This design was run with a modified .lib file in place of the original IHP SG13G2 PDK's. Gate delays, capacitances and power were changed (see the excerpt below), so these are not the results of the original IHP SG13G2. The PDK's .lef, .gds and wire RC files are unchanged.

--- config.mk ---
export PLATFORM = ihp-sg13g2
export DESIGN_NAME = pmi_ram_arbiter_flat
export DESIGN_NICKNAME = d
export VERILOG_FILES = /design/src/rtl/pmi_ram_arb_pkg.sv /design/src/rtl/pmi_ram_arbiter_if.sv /design/src/rtl/pmi_ram_arb_tagpipe.sv /design/src/rtl/pmi_ram_arbiter.sv /design/src/flat_wrapper.sv
export SDC_FILE = /design/constraint.sdc
export NUM_CORES = 1
export LEC_CHECK = 0
export ABC_AREA = 1
export BUFFER_PORTS_ARGS = -buffer_cell sg13g2_buf_1
export CORE_ASPECT_RATIO = 1.4
export CORE_UTILIZATION = 25
export CTS_CLUSTER_SIZE = 6
export DETAILED_ROUTE_END_ITERATION = 12
export LIB_FILES = /design/modified/sg13g2_stdcell_typ_1p20V_25C.lib
export PLACE_DENSITY = 0.58
export SLEW_MARGIN = 20
export SYNTH_ARGS = -nofsm -noshare
export SYNTH_HDL_FRONTEND = slang
export SYNTH_SLANG_ARGS = --single-unit
--- constraint.sdc ---
create_clock -name Clock -period 0.92 [get_ports Clock]
set_input_delay 0.046 -clock Clock [delete_from_list [all_inputs] [get_ports Clock]]
set_output_delay 0.046 -clock Clock [all_outputs]
set_load 0.01 [all_outputs]
--- src/rtl/pmi_ram_arb_pkg.sv ---
// pmi_ram_arb_pkg
//   Shared types for the two-port RAM arbiter. It holds:
//   - grant_state_e: the grant FSM states (OPEN, LOCK0, LOCK1)
//   - rd_tag_t: the read-return tag {valid, port}
//   - PORT0 / PORT1: the requester ids
package pmi_ram_arb_pkg;

  typedef enum logic [1:0] {
    OPEN  = 2'd0,
    LOCK0 = 2'd1,
    LOCK1 = 2'd2
  } grant_state_e;

  typedef struct packed {
    logic valid;
    logic port;
  } rd_tag_t;

  localparam logic PORT0 = 1'b0;
  localparam logic PORT1 = 1'b1;

endpackage

--- src/rtl/pmi_ram_arbiter_if.sv ---
// pmi_ram_arbiter_if
//   Requester-side bus of the RAM arbiter. There are two beat-request channels
//   (valid/ready, we, lock, addr, wdata) and two read-response strobes. The
//   read data is shared.
//   modport master : requester side (timing engine / LM32 bridge)
//   modport slave  : arbiter side
interface pmi_ram_arbiter_if #(
  parameter int ADDR_W = 9,
  parameter int DATA_W = 18
);
  logic              req0_valid;
  logic              req0_ready;
  logic              req0_we;
  logic              req0_lock;
  logic [ADDR_W-1:0] req0_addr;
  logic [DATA_W-1:0] req0_wdata;
  logic              req1_valid;
  logic              req1_ready;
  logic              req1_we;
  logic              req1_lock;
  logic [ADDR_W-1:0] req1_addr;
  logic [DATA_W-1:0] req1_wdata;
  logic              rsp0_valid;
  logic              rsp1_valid;
  logic [DATA_W-1:0] rsp_data;

  modport master (
    output req0_valid, req0_we, req0_lock, req0_addr, req0_wdata,
    output req1_valid, req1_we, req1_lock, req1_addr, req1_wdata,
    input  req0_ready, req1_ready, rsp0_valid, rsp1_valid, rsp_data
  );

  modport slave (
    input  req0_valid, req0_we, req0_lock, req0_addr, req0_wdata,
    input  req1_valid, req1_we, req1_lock, req1_addr, req1_wdata,
    output req0_ready, req1_ready, rsp0_valid, rsp1_valid, rsp_data
  );
endinterface

--- src/rtl/pmi_ram_arb_tagpipe.sv ---
// pmi_ram_arb_tagpipe
//   DEPTH-stage shift register of read tags. It runs in step with the RAM read
//   latency, so the tail marks the cycle in which the RAM Q output carries the
//   data for that tag.
//   clk   : clock
//   srst  : synchronous clear (drops all in-flight tags)
//   tag_i : tag entering the pipe, one per cycle
//   tag_o : tag at the tail
module pmi_ram_arb_tagpipe
  import pmi_ram_arb_pkg::*;
#(
  parameter int DEPTH = 2
) (
  input  logic    clk,
  input  logic    srst,
  input  rd_tag_t tag_i,
  output rd_tag_t tag_o
);

  rd_tag_t [DEPTH-1:0] stage_q;

  always_ff @(posedge clk) begin
    if (srst) begin
      stage_q <= '0;
    end else begin
      stage_q[0] <= tag_i;
      for (int i = 1; i < DEPTH; i++) begin
        stage_q[i] <= stage_q[i-1];
      end
    end
  end

  assign tag_o = stage_q[DEPTH-1];

endmodule

--- src/rtl/pmi_ram_arbiter.sv ---
// pmi_ram_arbiter
//   Shares one single-port pmi_ram_dq between two requesters. It accepts one
//   read or write beat per cycle. Locked bursts are capped at MAX_LOCK beats.
//   Read responses come back in acceptance order.
//   Clock, Reset : clock and synchronous active-high reset
//   bus          : requester channels (pmi_ram_arbiter_if.slave)
//   ram_Address, ram_Data, ram_WE, ram_ClockEn : registered RAM strobes
//   ram_Q        : RAM read data, forwarded as bus.rsp_data
//   Build option: define PMI_RAM_ARB_FIXED_PRI_EN to make port 0 win
//   whenever both ports are valid in OPEN. The default is round robin.
module pmi_ram_arbiter
  import pmi_ram_arb_pkg::*;
#(
  parameter int ADDR_W     = 9,
  parameter int DATA_W     = 18,
  parameter int RD_LATENCY = 2,
  parameter int MAX_LOCK   = 16
) (
  input  logic              Clock,
  input  logic              Reset,
  pmi_ram_arbiter_if.slave  bus,
  output logic [ADDR_W-1:0] ram_Address,
  output logic [DATA_W-1:0] ram_Data,
  output logic              ram_WE,
  output logic              ram_ClockEn,
  input  logic [DATA_W-1:0] ram_Q
);

  localparam int CNT_W = $clog2(MAX_LOCK + 1);

  grant_state_e      state_q;
  logic              last_served_q;
  logic [CNT_W-1:0]  lock_cnt_q;
  rd_tag_t           tag_q;
  rd_tag_t           tail_tag;

  logic              ready0, ready1;
  logic              acc, acc_port, acc_we, acc_lock;
  logic [ADDR_W-1:0] acc_addr;
  logic [DATA_W-1:0] acc_wdata;

  // Ready depends only on state, last_served and this cycle's valids. At most
  // one port gets ready, so at most one beat is accepted per cycle.
  always_comb begin
    ready0 = 1'b0;
    ready1 = 1'b0;
    if (!Reset) begin
      case (state_q)
        OPEN: begin
          if (bus.req0_valid && bus.req1_valid) begin
`ifdef PMI_RAM_ARB_FIXED_PRI_EN
            ready0 = 1'b1;
`else
            ready0 = (last_served_q == PORT1);
            ready1 = (last_served_q == PORT0);
`endif
          end else begin
            ready0 = bus.req0_valid;
            ready1 = bus.req1_valid;
          end
        end
        LOCK0:   ready0 = bus.req0_valid;
        LOCK1:   ready1 = bus.req1_valid;
        default: ;
      endcase
    end
  end

  assign bus.req0_ready = ready0;
  assign bus.req1_ready = ready1;

  always_comb begin
    acc       = ready0 | ready1;
    acc_port  = ready1 ? PORT1 : PORT0;
    acc_we    = ready1 ? bus.req1_we    : bus.req0_we;
    acc_lock  = ready1 ? bus.req1_lock  : bus.req0_lock;
    acc_addr  = ready1 ? bus.req1_addr  : bus.req0_addr;
    acc_wdata = ready1 ? bus.req1_wdata : bus.req0_wdata;
  end

  // This block holds the grant FSM and the registered RAM strobes. tag_q runs
  // alongside the RAM inputs, so a tag enters the pipe on the edge where the
  // RAM samples that read.
  always_ff @(posedge Clock) begin
    if (Reset) begin
      state_q       <= OPEN;
      last_served_q <= PORT1;
      lock_cnt_q    <= '0;
      ram_Address   <= '0;
      ram_Data      <= '0;
      ram_WE        <= 1'b0;
      ram_ClockEn   <= 1'b0;
      tag_q         <= '0;
    end else begin
      ram_ClockEn <= acc;
      ram_WE      <= acc & acc_we;
      tag_q.valid <= acc & ~acc_we;
      tag_q.port  <= acc_port;
      if (acc) begin
        ram_Address   <= acc_addr;
        ram_Data      <= acc_wdata;
        last_served_q <= acc_port;
        case (state_q)
          OPEN: begin
            if (acc_lock) begin
              state_q    <= (acc_port == PORT1) ? LOCK1 : LOCK0;
              lock_cnt_q <= CNT_W'(1);
            end
          end
          LOCK0, LOCK1: begin
            // This beat brings the count to MAX_LOCK, or it drops lock.
            if (!acc_lock || lock_cnt_q == CNT_W'(MAX_LOCK - 1)) begin
              state_q    <= OPEN;
              lock_cnt_q <= '0;
            end else begin
              lock_cnt_q <= lock_cnt_q + CNT_W'(1);
            end
          end
          default: state_q <= OPEN;
        endcase
      end
    end
  end

  pmi_ram_arb_tagpipe #(
    .DEPTH (RD_LATENCY)
  ) u_tagpipe (
    .clk   (Clock),
    .srst  (Reset),
    .tag_i (tag_q),
    .tag_o (tail_tag)
  );

  assign bus.rsp0_valid = tail_tag.valid && (tail_tag.port == PORT0);
  assign bus.rsp1_valid = tail_tag.valid && (tail_tag.port == PORT1);
  assign bus.rsp_data   = ram_Q;

endmodule

--- src/flat_wrapper.sv ---
// flat-port wrapper written by rule: the top's interface ports become plain ports
module pmi_ram_arbiter_flat import pmi_ram_arb_pkg::*;
#(
  parameter int ADDR_W     = 9,
  parameter int DATA_W     = 18,
  parameter int RD_LATENCY = 2,
  parameter int MAX_LOCK   = 16
)
  (Clock, Reset, ram_Address, ram_Data, ram_WE, ram_ClockEn, ram_Q, bus_req0_valid, bus_req0_we, bus_req0_lock, bus_req0_addr, bus_req0_wdata, bus_req1_valid, bus_req1_we, bus_req1_lock, bus_req1_addr, bus_req1_wdata, bus_req0_ready, bus_req1_ready, bus_rsp0_valid, bus_rsp1_valid, bus_rsp_data);
  pmi_ram_arbiter_if #(.ADDR_W(ADDR_W), .DATA_W(DATA_W)) bus_i ();
  input  logic Clock;
  input  logic Reset;
  output logic [ADDR_W-1:0] ram_Address;
  output logic [DATA_W-1:0] ram_Data;
  output logic ram_WE;
  output logic ram_ClockEn;
  input  logic [DATA_W-1:0] ram_Q;
  input wire logic [$bits(bus_i.req0_valid)-1:0] bus_req0_valid;
  input wire logic [$bits(bus_i.req0_we)-1:0] bus_req0_we;
  input wire logic [$bits(bus_i.req0_lock)-1:0] bus_req0_lock;
  input wire logic [$bits(bus_i.req0_addr)-1:0] bus_req0_addr;
  input wire logic [$bits(bus_i.req0_wdata)-1:0] bus_req0_wdata;
  input wire logic [$bits(bus_i.req1_valid)-1:0] bus_req1_valid;
  input wire logic [$bits(bus_i.req1_we)-1:0] bus_req1_we;
  input wire logic [$bits(bus_i.req1_lock)-1:0] bus_req1_lock;
  input wire logic [$bits(bus_i.req1_addr)-1:0] bus_req1_addr;
  input wire logic [$bits(bus_i.req1_wdata)-1:0] bus_req1_wdata;
  output wire logic [$bits(bus_i.req0_ready)-1:0] bus_req0_ready;
  output wire logic [$bits(bus_i.req1_ready)-1:0] bus_req1_ready;
  output wire logic [$bits(bus_i.rsp0_valid)-1:0] bus_rsp0_valid;
  output wire logic [$bits(bus_i.rsp1_valid)-1:0] bus_rsp1_valid;
  output wire logic [$bits(bus_i.rsp_data)-1:0] bus_rsp_data;
  assign bus_i.req0_valid = bus_req0_valid;
  assign bus_i.req0_we = bus_req0_we;
  assign bus_i.req0_lock = bus_req0_lock;
  assign bus_i.req0_addr = bus_req0_addr;
  assign bus_i.req0_wdata = bus_req0_wdata;
  assign bus_i.req1_valid = bus_req1_valid;
  assign bus_i.req1_we = bus_req1_we;
  assign bus_i.req1_lock = bus_req1_lock;
  assign bus_i.req1_addr = bus_req1_addr;
  assign bus_i.req1_wdata = bus_req1_wdata;
  assign bus_req0_ready = bus_i.req0_ready;
  assign bus_req1_ready = bus_i.req1_ready;
  assign bus_rsp0_valid = bus_i.rsp0_valid;
  assign bus_rsp1_valid = bus_i.rsp1_valid;
  assign bus_rsp_data = bus_i.rsp_data;
  pmi_ram_arbiter #(.ADDR_W(ADDR_W), .DATA_W(DATA_W), .RD_LATENCY(RD_LATENCY), .MAX_LOCK(MAX_LOCK)) u_core (.Clock(Clock), .Reset(Reset), .bus(bus_i), .ram_Address(ram_Address), .ram_Data(ram_Data), .ram_WE(ram_WE), .ram_ClockEn(ram_ClockEn), .ram_Q(ram_Q));
endmodule
--- ihp-sg13g2_excerpts/config.mk ---
# Some lines of ihp-sg13g2/config.mk
# The design's config.mk overrides what is set with ?=.
export DONT_USE_CELLS += \
sg13g2_lgcp_1 \
sg13g2_sighold \
sg13g2_slgcp_1 \
sg13g2_dfrbp_2
export MIN_ROUTING_LAYER    ?= Metal2
export MAX_ROUTING_LAYER    ?= Metal5
--- ihp-sg13g2_excerpts/tech.lef ---
# Some lines of ihp-sg13g2/lef/sg13g2_tech.lef
LAYER Metal1
  TYPE ROUTING ;
  DIRECTION HORIZONTAL ;
  PITCH 0.42 ;
  WIDTH 0.16 ;
END Metal1
LAYER Metal2
  TYPE ROUTING ;
  DIRECTION VERTICAL ;
  PITCH 0.48 ;
  WIDTH 0.20 ;
END Metal2
LAYER Metal3
  TYPE ROUTING ;
  DIRECTION HORIZONTAL ;
  PITCH 0.42 ;
  WIDTH 0.20 ;
END Metal3
LAYER Metal4
  TYPE ROUTING ;
  DIRECTION VERTICAL ;
  PITCH 0.48 ;
  WIDTH 0.20 ;
END Metal4
LAYER Metal5
  TYPE ROUTING ;
  DIRECTION HORIZONTAL ;
  PITCH 0.42 ;
  WIDTH 0.20 ;
END Metal5
# Some lines of ihp-sg13g2/lef/sg13g2_stdcell.lef
SITE CoreSite
  CLASS CORE ;
  SIZE 0.48 BY 3.78 ;
END CoreSite
--- ihp-sg13g2_excerpts/setRC.tcl ---
# Some lines of ihp-sg13g2/setRC.tcl
# Resistance in kohm and capacitance in pF, per um of wire. Final timing uses extracted values instead.
set_layer_rc -layer Metal2 -resistance 2.53519E-03 -capacitance 1.69121E-04
set_layer_rc -layer Metal3 -resistance 1.54329E-03 -capacitance 1.82832E-04
set_layer_rc -layer Metal4 -resistance 6.31424E-04 -capacitance 1.66454E-04
set_layer_rc -layer Metal5 -resistance 6.84051E-04 -capacitance 8.57431E-05
set_wire_rc -signal -resistance 2.07259E-03 -capacitance 1.73072E-04
set_wire_rc -clock -resistance 2.48603E-03 -capacitance 1.44812E-04
--- ihp-sg13g2_excerpts/modified/cells.lib ---
/* modified .lib: these are not the original PDK's values */
/* Excerpt of the modified library that the flow read. It holds, for a selection of cell families,
   the type with the most instances after synthesis of run 1. Some cells of the worst setup path
   after layout of run 1 are included. Delay tables are given for some arcs of that path, cut to the
   rows and columns near its slews and loads. Where several tables fit an arc's edges, the slowest
   sets its delay; tables that set no delay on this path are left out. The other tables are samples,
   cut to their first index points. Everything else is left out. */
/* /design/modified/sg13g2_stdcell_typ_1p20V_25C.lib (modified) */
library (sg13g2_stdcell_typ_1p20V_25C) {
  delay_model : table_lookup;
  capacitive_load_unit (1,pf);
  leakage_power_unit : "1pW";
  time_unit : "1ns";
  voltage_unit : "1V";
  input_threshold_pct_fall : 50;
  input_threshold_pct_rise : 50;
  nom_voltage : 1.2;
  output_threshold_pct_fall : 50;
  output_threshold_pct_rise : 50;
  slew_lower_threshold_pct_fall : 20;
  slew_lower_threshold_pct_rise : 20;
  slew_upper_threshold_pct_fall : 80;
  slew_upper_threshold_pct_rise : 80;
  power_lut_template (POWER_7x7ds1) {
    variable_1 : input_transition_time;
    variable_2 : total_output_net_capacitance;
  }
  lu_table_template (TIMING_DELAY_7x7ds1) {
    variable_1 : input_net_transition;
    variable_2 : total_output_net_capacitance;
  }
  power_lut_template (passive_POWER_7x1ds1) {
    variable_1 : input_transition_time;
  }
  cell (sg13g2_a21oi_2) {
    area : 14.5152;
    pin (Y) {
      direction : "output";
      function : "!((A1*A2)+B1)";
      timing () {
        related_pin : "B1";
        timing_sense : negative_unate;
        timing_type : combinational;
        when : "(A1 * !A2)";
        cell_fall (TIMING_DELAY_7x7ds1) {
          index_1 ("0.0186, 0.0966");
          index_2 ("0.001, 0.0468");
          values ( \
            "0.013828, 0.0509978", \
            "0.0272291, 0.0827917" \
          );
        }
      }
    }
    pin (A1) {
      direction : "input";
      capacitance : 0.00558052;
    }
    pin (A2) {
      direction : "input";
      capacitance : 0.00583707;
    }
    pin (B1) {
      direction : "input";
      capacitance : 0.00541451;
    }
  }
  cell (sg13g2_a22oi_1) {
    area : 10.8486;
    cell_leakage_power : 83.319;
    pin (Y) {
      direction : "output";
      function : "!((A1*A2)+(B1*B2))";
    }
    pin (A1) {
      direction : "input";
      capacitance : 0.00297947;
    }
    pin (A2) {
      direction : "input";
      capacitance : 0.00297186;
    }
    pin (B1) {
      direction : "input";
      capacitance : 0.00291636;
    }
    pin (B2) {
      direction : "input";
      capacitance : 0.00289477;
    }
  }
  cell (sg13g2_and2_1) {
    area : 9.072;
    cell_leakage_power : 57.7962;
    pin (X) {
      direction : "output";
      function : "(A*B)";
      timing () {
        related_pin : "A";
        timing_sense : positive_unate;
        timing_type : combinational;
        cell_rise (TIMING_DELAY_7x7ds1) {
          index_1 ("0.0186, 0.0966");
          index_2 ("0.001, 0.0234");
          values ( \
            "0.0450823, 0.0918558", \
            "0.0669713, 0.114407" \
          );
        }
      }
    }
    pin (A) {
      direction : "input";
      capacitance : 0.00310192;
    }
    pin (B) {
      direction : "input";
      capacitance : 0.00309407;
    }
  }
  cell (sg13g2_buf_1) {
    area : 7.2576;
    cell_leakage_power : 84.9441;
    pin (X) {
      direction : "output";
      function : "A";
    }
    pin (A) {
      direction : "input";
      capacitance : 0.00212759;
    }
  }
  cell (sg13g2_buf_8) {
    area : 23.5872;
    pin (X) {
      direction : "output";
      function : "A";
      timing () {
        related_pin : "A";
        timing_sense : positive_unate;
        timing_type : combinational;
        cell_rise (TIMING_DELAY_7x7ds1) {
          index_1 ("0.0186, 0.0966");
          index_2 ("0.001, 0.1872");
          values ( \
            "0.0720728, 0.166037", \
            "0.120845, 0.216327" \
          );
        }
      }
    }
    pin (A) {
      direction : "input";
      capacitance : 0.00805183;
    }
  }
  cell (sg13g2_dfrbpq_1) {
    area : 48.9888;
    cell_leakage_power : 239.943;
    pin (Q) {
      direction : "output";
      function : "IQ";
    }
    pin (CLK) {
      direction : "input";
      capacitance : 0.00288047;
      internal_power () {
        rise_power (passive_POWER_7x1ds1) {
          index_1 ("0.0186, 0.0966");
          values ( \
            "0.0124829, 0.0120464" \
          );
        }
      }
    }
    pin (D) {
      direction : "input";
      capacitance : 0.0014764;
    }
    pin (RESET_B) {
      direction : "input";
      capacitance : 0.00529013;
    }
    ff (IQ,IQN) {
      clear : "RESET_B'";
      clocked_on : "CLK";
      next_state : "D";
    }
  }
  cell (sg13g2_dfrbpq_2) {
    area : 50.8032;
    pin (Q) {
      direction : "output";
      function : "IQ";
      timing () {
        related_pin : "CLK";
        timing_sense : non_unate;
        timing_type : rising_edge;
        cell_fall (TIMING_DELAY_7x7ds1) {
          index_1 ("0.0186, 0.0966");
          index_2 ("0.001, 0.0468");
          values ( \
            "0.123429, 0.169585", \
            "0.151236, 0.197339" \
          );
        }
      }
    }
    pin (CLK) {
      direction : "input";
      capacitance : 0.00289022;
    }
    pin (D) {
      direction : "input";
      capacitance : 0.00148021;
    }
    pin (RESET_B) {
      direction : "input";
      capacitance : 0.00533595;
    }
    ff (IQ,IQN) {
      clear : "RESET_B'";
      clocked_on : "CLK";
      next_state : "D";
    }
  }
  cell (sg13g2_inv_1) {
    area : 5.4432;
    cell_leakage_power : 42.8422;
    pin (Y) {
      direction : "output";
      function : "!(A)";
      internal_power () {
        related_pin : "A";
        rise_power (POWER_7x7ds1) {
          index_1 ("0.0186, 0.0966, 0.174");
          index_2 ("0.001, 0.0234");
          values ( \
            "0.002232, 0.00287022", \
            "0.00223134, 0.00251495", \
            "0.00250106, 0.00243307" \
          );
        }
      }
    }
    pin (A) {
      direction : "input";
      capacitance : 0.0025807;
    }
  }
  cell (sg13g2_inv_4) {
    area : 10.8864;
    pin (Y) {
      direction : "output";
      function : "!(A)";
      timing () {
        related_pin : "A";
        timing_sense : negative_unate;
        timing_type : combinational;
        cell_rise (TIMING_DELAY_7x7ds1) {
          index_1 ("0.0186, 0.0966");
          index_2 ("0.001, 0.0936");
          values ( \
            "0.0197178, 0.0996033", \
            "0.0366579, 0.149652" \
          );
        }
      }
    }
    pin (A) {
      direction : "input";
      capacitance : 0.010099;
    }
  }
  cell (sg13g2_nand2_1) {
    area : 7.2576;
    cell_leakage_power : 36.5605;
    pin (Y) {
      direction : "output";
      function : "!(A*B)";
    }
    pin (A) {
      direction : "input";
      capacitance : 0.00343426;
    }
    pin (B) {
      direction : "input";
      capacitance : 0.00354396;
    }
  }
  cell (sg13g2_nand3_1) {
    area : 9.072;
    pin (Y) {
      direction : "output";
      function : "!(A*B*C)";
      timing () {
        related_pin : "A";
        timing_sense : negative_unate;
        timing_type : combinational;
        cell_fall (TIMING_DELAY_7x7ds1) {
          index_1 ("0.0186, 0.0966, 0.174");
          index_2 ("0.001, 0.0234");
          values ( \
            "0.0417331, 0.171231", \
            "0.0659496, 0.206227", \
            "0.0813515, 0.239713" \
          );
        }
      }
    }
    pin (A) {
      direction : "input";
      capacitance : 0.00342693;
    }
    pin (B) {
      direction : "input";
      capacitance : 0.00358129;
    }
    pin (C) {
      direction : "input";
      capacitance : 0.00354521;
    }
  }
  cell (sg13g2_nor2_1) {
    area : 7.2576;
    cell_leakage_power : 55.5587;
    pin (Y) {
      direction : "output";
      function : "!(A+B)";
      timing () {
        related_pin : "A";
        timing_sense : negative_unate;
        timing_type : combinational;
        cell_rise (TIMING_DELAY_7x7ds1) {
          index_1 ("0.0186, 0.0966");
          index_2 ("0.001, 0.0234, 0.039");
          values ( \
            "0.049079, 0.202313, 0.307354", \
            "0.0767644, 0.238727, 0.344122" \
          );
        }
      }
    }
    pin (A) {
      direction : "input";
      capacitance : 0.00346638;
    }
    pin (B) {
      direction : "input";
      capacitance : 0.00332773;
    }
  }
  cell (sg13g2_o21ai_1) {
    area : 9.072;
    cell_leakage_power : 79.7832;
    pin (Y) {
      direction : "output";
      function : "!((A1+A2)*B1)";
      timing () {
        related_pin : "A1";
        timing_sense : negative_unate;
        timing_type : combinational;
        cell_rise (TIMING_DELAY_7x7ds1) {
          index_1 ("0.0186, 0.0966");
          index_2 ("0.001, 0.0234");
          values ( \
            "0.0474575, 0.158775", \
            "0.0676973, 0.181783" \
          );
        }
      }
      internal_power () {
        related_pin : "B1";
        rise_power (POWER_7x7ds1) {
          index_1 ("0.0186, 0.0966");
          index_2 ("0.001, 0.0234, 0.039");
          values ( \
            "0.00212315, 0.002767, 0.00275744", \
            "0.00193088, 0.00247109, 0.00251995" \
          );
        }
      }
    }
    pin (A1) {
      direction : "input";
      capacitance : 0.00374242;
    }
    pin (A2) {
      direction : "input";
      capacitance : 0.00370807;
    }
    pin (B1) {
      direction : "input";
      capacitance : 0.00356269;
    }
  }
  cell (sg13g2_tiehi) {
    area : 7.2576;
    cell_leakage_power : 26.7104;
    pin (L_HI) {
      direction : "output";
      function : "1";
    }
  }
  cell (sg13g2_xnor2_1) {
    area : 14.5152;
    cell_leakage_power : 85.6975;
    pin (Y) {
      direction : "output";
      function : "!(A^B)";
      timing () {
        related_pin : "A";
        timing_sense : non_unate;
        timing_type : combinational;
        cell_rise (TIMING_DELAY_7x7ds1) {
          index_1 ("0.0186, 0.0966");
          index_2 ("0.001, 0.0234, 0.039");
          values ( \
            "0.055484, 0.190143, 0.281874", \
            "0.0835766, 0.222955, 0.315057" \
          );
        }
      }
    }
    pin (A) {
      direction : "input";
      capacitance : 0.00579044;
    }
    pin (B) {
      direction : "input";
      capacitance : 0.00524096;
    }
  }
}
# results with the modified .lib
== The excerpt's cells in the synthesized netlist of run 1 ==
{| class="wikitable"
|+ Instances and area
! library cell !! number !! area of all instances (µm²)
|-
| inv_1 || 61 || 332.0
|-
| dfrbpq_1 || 43 || 2106.5
|-
| nand2_1 || 33 || 239.5
|-
| o21ai_1 || 31 || 281.2
|-
| a22oi_1 || 25 || 271.2
|-
| buf_1 || 19 || 137.9
|-
| and2_1 || 10 || 90.7
|-
| nor2_1 || 8 || 58.1
|-
| nand3_1 || 7 || 63.5
|-
| buf_8 || 3 || 70.8
|-
| a21oi_2 || 2 || 29.0
|-
| xnor2_1 || 2 || 29.0
|-
| inv_4 || 2 || 21.8
|-
| tiehi || 1 || 7.3
|-
| types not in the excerpt (11) || 35 || 453.6
|-
| total || 282 || 4192.1
|}

== Worst setup path after layout of run 1, arc by arc ==
With extracted wires. A load is pins plus wire; the timer also models wire resistance, so a delay can differ from the table's value at that load.

* Kind: flip-flop to flip-flop
* Clock arrival at the launching flip-flop: 0.2342 ns

{| class="wikitable"
|+ Arcs
! library cell !! pins !! edges !! input wire delay (ns) !! input slew (ns) !! fanout !! load (pF) !! arc delay (ns) !! arrival at the output (ns)
|-
| dfrbpq_2 || CLK->Q || rise->fall || 0.0000 || 0.0410 || 2 || 0.0134 || 0.1438 || 0.3781
|-
| inv_4 || A->Y || fall->rise || 0.0001 || 0.0249 || 3 || 0.0125 || 0.0313 || 0.4095
|-
| nand3_1 || A->Y || rise->fall || 0.0001 || 0.0247 || 3 || 0.0108 || 0.1004 || 0.5100
|-
| buf_2 || A->X || fall->fall || 0.0001 || 0.1046 || 2 || 0.0090 || 0.1429 || 0.6530
|-
| a21oi_2 || A1->Y || fall->rise || 0.0001 || 0.0378 || 1 || 0.0073 || 0.0467 || 0.6998
|-
| a21oi_2 || B1->Y || rise->fall || 0.0001 || 0.0400 || 1 || 0.0079 || 0.0238 || 0.7237
|-
| a21oi_2 || A1->Y || fall->rise || 0.0001 || 0.0355 || 6 || 0.0246 || 0.0817 || 0.8054
|-
| buf_8 || A->X || rise->rise || 0.0005 || 0.0864 || 4 || 0.0219 || 0.1252 || 0.9311
|-
| nand3_1 || A->Y || rise->fall || 0.0001 || 0.0350 || 1 || 0.0076 || 0.0854 || 1.0166
|-
| a21oi_1 || A2->Y || fall->rise || 0.0001 || 0.0813 || 1 || 0.0043 || 0.0674 || 1.0840
|}

* Data arrival time: 1.0841 ns
* Required time: 1.0667 ns
* Path slack: -0.0173 ns

# results with the modified .lib
==> out/metrics.csv, run 1 <==
stage,metric,value,unit
setup_path,crit_start,u_core.state_q[1],
global_route,gr-total-overflow,0,
route,drt_wl_total,8880,um
layout,layout_common_cells,"buf_1 (120), inv_1 (63), tiehi (43)",
setup_path,arrival,1080,ps
placed_design,gp_congestion,0.554,
synth,ys_ff_latch,43,
setup_path,reg2reg_from,u_core.state_q[1],
timing,fin_setup_tns,-17.3,ps
pwr,p_seq_share,61.1,%
route,metal4RoutedLength,210,um
route,wl_per_cell,19.6,um
route,routed-via-count,2076,
pwr,p_switching,0.873,mW
setup_path,crit_chain,inv_4 -> nand3_1 -> buf_2 -> a21oi_2 -> a21oi_2 -> a21oi_2 -> buf_8 -> nand3_1 -> a21oi_1,
route,drt_iter0_drc,52,
timing,fmaxAchievable,1070,MHz
layout,final_area,5870,um^2
global_route,grt.total_usage,4.63,%
timing,max-slew-margin-rel,92.9,%
timing,hold_viol,0,
pwr,ir_drop,9.57,mV
setup_path,r2r_slack,-20,ps
setup_path,ff2ff_path_depth,9,
layout,fill_cells,1090,
synth,synthFlopType,dfrbpq_1,
die,tap_cells,0,
pwr,p_leak,334,nW
setup_path,cp-endpoint,u_core.lock_cnt_q[1],
synth,yosys_warnings,1,
die,coreArea,16500,um^2
layout,fin_nets,531,
layout,drive_gt1_share,12.8,%
pwr,power_density,860,nW/um^2
placed_design,dp_hpwl,7190,um
die,die_h,188,um
flow_run,maxCapViolations,0,
clocking,root_buffer,buf_8,
setup_path,worst-setup-path-type,flip-flop to flip-flop,
setup_path,cp_slowest_stage_delay,140,ps
setup_path,cp-start-kind,flip-flop,
setup_path,slowest_stage,dfrbpq_2,
clocking,cts_tree,done,
setup_path,endpoint_kind,flip-flop,
timing,tightest_slew,178,ps
route,dr.pass1.iters,4,
pwr,combinationalPowerShare,13.4,%
pwr,internal_power,4.18,mW
route,ant_nets,0,
timing,setup-violations-final,1,
clocking,h-tree-depth,3,
setup_path,path_max_fanout,6,
global_route,antenna_found_initial,0,
status,status,"complete, but fails checks",
layout,antenna_cells,0,
synth,synth_cell_types,25,
setup_path,path_common_cell,a21oi_2,
route,drt-metal2-wl,4970,um
timing,finalWorstSetupSlack,-17.3,ps
placed_design,place.port_buffers,94,
timing,period_minus_slack,937,ps
route,wl_metal3,3700,um
route,drc,0,
clocking,insertion_delay,230,ps
layout,mostFrequentLayoutCell,buf_1,
layout,syn_to_final_growth,40.0,%
hold_path,holdCritPathClass,input pin to flip-flop,
pwr,clkPwrFrac,25.5,%
pwr,total_power,5.05,mW
route,avgViaCountPerCell,4.57,
timing,drv_fanout,0,
clocking,cts_sinks,43,
synth,avgSynthCellArea,14.9,um^2
die,pin_count,131,
synth,syn-cell-area,4190,um^2
clocking,max-clock-path-buffers,2,
setup_path,rr_endpoint,u_core.lock_cnt_q[1],
timing,final.period_utilization,102,%
placed_design,place_area,5290,um^2
timing,slew_viol_final,0,
route,top_layer,Metal4,
die,die_area,27200,um^2
global_route,grt_max_degree,9,
die,die_w,144,um
timing,finClkSkew,4.93,ps
pwr,switching_share,17.3,%
status,violations,setup timing,
synth,synth_cells,282,
clocking,cts-buffers-inserted,9,
setup_path,required,1070,ps
die,initial_utilization,25.5,%
global_route,grt_pass1_wl,13800,um
die,rows,40,
global_route,grt_pass1_vias,2176,
synth,ys_seq_area_share,50.2,%
timing,rsz0062_at_grt,yes,
clocking,clk_pin_slew_worst_paths,40,ps
## synth_stat cells, drive strengths merged (2+ instances only)
library cell | number | area [um^2]
a21oi | 18 | 174
nand3 | 7 | 63.5
nand2 | 34 | 250
buf | 31 | 415
dfrbpq | 43 | 2110
nor2b | 2 | 18.1
o21ai | 31 | 281
and2 | 10 | 90.7
nor2 | 8 | 58.1
nand2b | 2 | 18.1
inv | 65 | 368
xnor2 | 2 | 29.0
a22oi | 25 | 271
## state kept, by name, indices dropped and copies added, names as in the netlist, 2 cells and up
register / count
u_core.ram_Data: 18
u_core.ram_Address: 9
u_core.lock_cnt_q: 5
u_core.state_q: 2
u_core.tag_q: 2
u_core.u_tagpipe.stage_q: 2
u_core.u_tagpipe.tag_o: 2
## cells by family after synthesis
family,count (synthesis),synth area share (%)
simple gates,64,12.2
buf+inv,96,18.7
compound gates,75,17.6
flops,43,50.2
xor+xnor,3,1.04
other cells,1,0.173
## layer usage
| metal | global-route usage [%] | vias up |
|---|---|---|
| Metal1 | - | 1209 |
| Metal5 | 0 | - |
| Metal2 | 11.8 | 831 |
| Metal4 | 0.287 | 0 |
| Metal3 | 7.04 | 36 |
## worst max-delay path, delay by kind of cell, from the launching register on
kind / cells / cell delay (ps)
buffers and inverters: 3 / 300
AO/OA/AOI/OAI: 4 / 220
AND/OR/NAND/NOR: 2 / 190
flip-flops: 1 / 140
## worst min path at each step
stage | from | to | slack, ps | depth (start not counted)
final | bus_req0_wdata[16] | u_core.ram_Data[16] | 30 | 3
after global routing | bus_req1_addr[8] | u_core.ram_Address[8] | 30 | 5
after CTS | bus_req1_addr[0] | u_core.ram_Address[0] | 1 | 3
after global placement | ram_Q[0] | bus_rsp_data[0] | 90 | 0
after detailed placement | ram_Q[0] | bus_rsp_data[0] | 90 | 0
after floorplan | Reset | u_core.lock_cnt_q[1] | 80 | 1
## layout make-up
type | instances | area, um^2 | share of cell area, %
tie cells | 43 | 312 | 5.32
repair buffers | 147 | 1490 | 25.4
multi-input cells | 142 | 1340 | 22.8
clock inverters | 5 | 27.2 | 0.464
inverters | 65 | 381 | 6.49
clock buffers | 9 | 212 | 3.62
flip-flops and latches | 43 | 2110 | 35.9
## power groups by stage
stage	combinational (mW)	sequential [mW]	clock (mW)
finish	0.679	3.09	1.29
global route	0.751	3.09	1.42
CTS	0.628	3.09	1.34
detailed placement	0.593	3.12	0
global placement	0.586	3.12	0
floorplan	0.350	3.13	0
## stage by stage
step	instances	hold WS [ps]	setup WS, ps	util, %
final	454	29.0	-17.3	35.6
after global routing	454	34.1	-103	35.6
after CTS	453	0.954	-17.0	34.4
after detailed placement	427	92.0	-44.1	32.1
after global placement	427	92.0	-10.5	32.1
after floorplan	324	83.6	25.1	-
## what timing repair did
item                                    in CTS  in global routing
hold endpoints to repair                     1                  1
endpoints found under the setup margin      32                 37
resized for setup                            8                 23
pin swaps                                    1                  8
setup buffers                               11                  3
hold buffers                                 1                  1
(Power assumes the default switching activity.)
==> inputs of run 2 (changes only) <==
Settings changed: BUFFER_PORTS_ARGS -buffer_cell sg13g2_buf_1 to -buffer_cell sg13g2_buf_2.
# results with the modified .lib
==> run 2 against run 1 <==
  * The run still ends with setup timing unresolved
  * Highest routed layer unchanged
  * Sequential power barely moved
  * Sequential cell count did not move
  * Clock skew fell by 1.9 ps
  * Critical path depth fell by 3
  * Sequential share of layout area fell by 0.36 points
  * Via count fell by 1.9%
==> out/metrics.csv, run 2 (same netlist as run 1, synthesis figures left out) <==
stage,metric,value,unit,change
status,status,"complete, but fails checks",,
status,violations,setup timing,,
timing,final.period_utilization,102,%,about the same
die,initial_utilization,25.5,%,unchanged
setup_path,endpoint_kind,primary output,,
timing,drv_fanout,0,,unchanged
clocking,cts_sinks,43,,unchanged
die,coreArea,16500,um^2,unchanged
timing,max-slew-margin-rel,93.1,%,+0.20 points
hold_path,holdPathStages,3,,unchanged
hold_path,hp-start,bus_req0_we,,
setup_path,cp-start-kind,flip-flop,,
route,drt-metal2-wl,5430,um,+9.1%
clocking,cts-buffers-inserted,9,,unchanged
die,rows,40,,unchanged
global_route,gr-total-overflow,0,,unchanged
layout,mostFrequentLayoutCell,buf_2,,
placed_design,dp_hpwl,7490,um,+4.1%
route,dr.pass1.iters,4,,unchanged
setup_path,ff2ff_path_depth,9,,unchanged
global_route,grt_pass1_vias,2131,,-2.1%
placed_design,place_area,5390,um^2,+2.0%
timing,finalWorstSetupSlack,-16.5,ps,+0.842 ps
route,metal4RoutedLength,266,um,+27%
clocking,clk_pin_slew_worst_paths,40,ps,about the same
layout,fin_nets,520,,-2.1%
timing,worst_hold_slack,22.1,ps,-6.90 ps
die,die_h,188,um,unchanged
global_route,grt_pass1_wl,14000,um,+1.3%
timing,hold_viol,0,,unchanged
global_route,grt_max_degree,9,,unchanged
route,ant_nets,0,,unchanged
clocking,h-tree-depth,3,,unchanged
setup_path,worst-setup-path-type,flip-flop to primary output,,
placed_design,gp_congestion,0.549,,-0.81%
clocking,root_buffer,buf_8,,
route,drc,0,,unchanged
timing,rsz0062_at_grt,yes,,
setup_path,r2r_slack,-10,ps,about the same
timing,fmaxAchievable,1070,MHz,about the same
die,die_w,144,um,unchanged
timing,slew_viol_final,0,,unchanged
pwr,power_density,855,nW/um^2,-0.64%
pwr,ir_drop,8.02,mV,-16%
pwr,p_leak,337,nW,+0.87%
route,wl_per_cell,20.9,um,+7.1%
layout,final_area,5930,um^2,+1.1%
clocking,cts_tree,done,,
flow_run,maxCapViolations,0,,unchanged
placed_design,place.port_buffers,94,,unchanged
clocking,max-clock-path-buffers,2,,unchanged
layout,largest_registers,"u_core.ram_Data x18, u_core.ram_Address x9, u_core.lock_cnt_q x5",,
layout,syn_to_final_growth,41.5,%,
layout,antenna_cells,0,,unchanged
route,wl_metal3,3580,um,-3.0%
route,avgViaCountPerCell,4.60,,+0.56%
timing,fin_setup_tns,-33.4,ps,-16.0 ps
route,drt_wl_total,9280,um,+4.5%
layout,regMostFlops,u_core.ram_Data,,
timing,finClkSkew,3.07,ps,-1.86 ps
setup_path,rr_endpoint,u_core.ram_Data[4],,
hold_path,holdCritPathClass,input pin to flip-flop,,
timing,period_minus_slack,936,ps,-0.842 ps
route,drt_iter0_drc,70,,+35%
route,routed-via-count,2037,,-1.9%
layout,drive_gt1_share,33.2,%,+20 points
clocking,insertion_delay,230,ps,about the same
timing,tightest_slew,172,ps,-5.12 ps
hold_path,worst_hold_path.endpoint,u_core.tag_q[1],,
setup_path,arrival,890,ps,-190 ps
timing,setup-violations-final,3,,+2
setup_path,reg2reg_from,u_core.state_q[0],,
placed_design,pre_cts_ws,-37.5,ps,+6.53 ps
layout,layout_common_cells,"buf_2 (97), inv_1 (63), tiehi (43)",,
die,tap_cells,0,,unchanged
die,pin_count,131,,unchanged
die,die_area,27200,um^2,unchanged
layout,largest_reg_flops,18,,unchanged
setup_path,required,870,ps,-200 ps
setup_path,path_max_fanout,4,,-2
global_route,grt.total_usage,4.74,%,+0.11 points
global_route,antenna_found_initial,0,,unchanged
pwr,total_power,5.07,mW,+0.46%
==> run 2: worst max-delay path by stage <==
| stage | start | to | slack [ps] | depth (start not counted) |
|---|---|---|---|---|
| 2_1_floorplan | u_core.state_q[1] | u_core.tag_q[1] | 30 | 8 |
| 3_3_place_gp | u_core.state_q[0] | u_core.ram_Address[7] | -10 | 9 |
| 3_5_place_dp | u_core.state_q[0] | u_core.ram_Address[7] | -40 | 9 |
| 4_1_cts | u_core.state_q[1] | bus_req1_ready | -30 | 6 |
| 5_1_grt | u_core.state_q[1] | bus_req1_ready | -100 | 6 |
| 6_report | u_core.state_q[1] | bus_req1_ready | -20 | 6 |
==> run 2: final cells by class <==
type	count	area (um^2)
Clock buffer	9	212
Clock inverter	5	27.2
Fill cell	1078	10500
Inverter	65	385
Multi-Input combinational cell	142	1330
Sequential cell	43	2110
Tie cell	43	312
Timing Repair Buffer	136	1560
==> run 2: repair_timing <==
item | in CTS | in global routing
pin swaps | 1 | 2
resized for setup | 12 | 25
setup buffers | 7 | 2
hold buffers | 2 | 1
endpoints found under the hold margin | 2 | 1
endpoints found under the setup margin | 23 | 36
==> run 2: worst max-delay path, cell delays in order, from the launching register on <==
cell      delay (ps)
dfrbpq_2         140
inv_4             30
nand3_1           90
and2_2           100
buf_8            100
buf_8             90
buf_8             90
==> run 2: metrics by stage <==
| step | util, % | std cells |
|---|---|---|
| after floorplan | - | 324 |
| after global routing | 36.0 | 443 |
| after CTS | 35.0 | 440 |
| after detailed placement | 32.7 | 419 |
| final | 36.0 | 443 |
| after global placement | 32.7 | 419 |
==> run 2: where the power goes <==
group	switching [mW]	internal, mW	total (mW)
sequential	0.0451	3.04	3.09
clock	0.494	0.782	1.28
combinational	0.323	0.388	0.711
==> run 2: per-layer routing <==
metal | up-vias | share of wire [%] | GRT usage [%]
Metal4 | 0 | 2.9 | 0.303
Metal5 | - | 0 | 0
Metal1 | 1182 | - | -
Metal3 | 40 | 39 | 6.83
Metal2 | 815 | 59 | 12.6
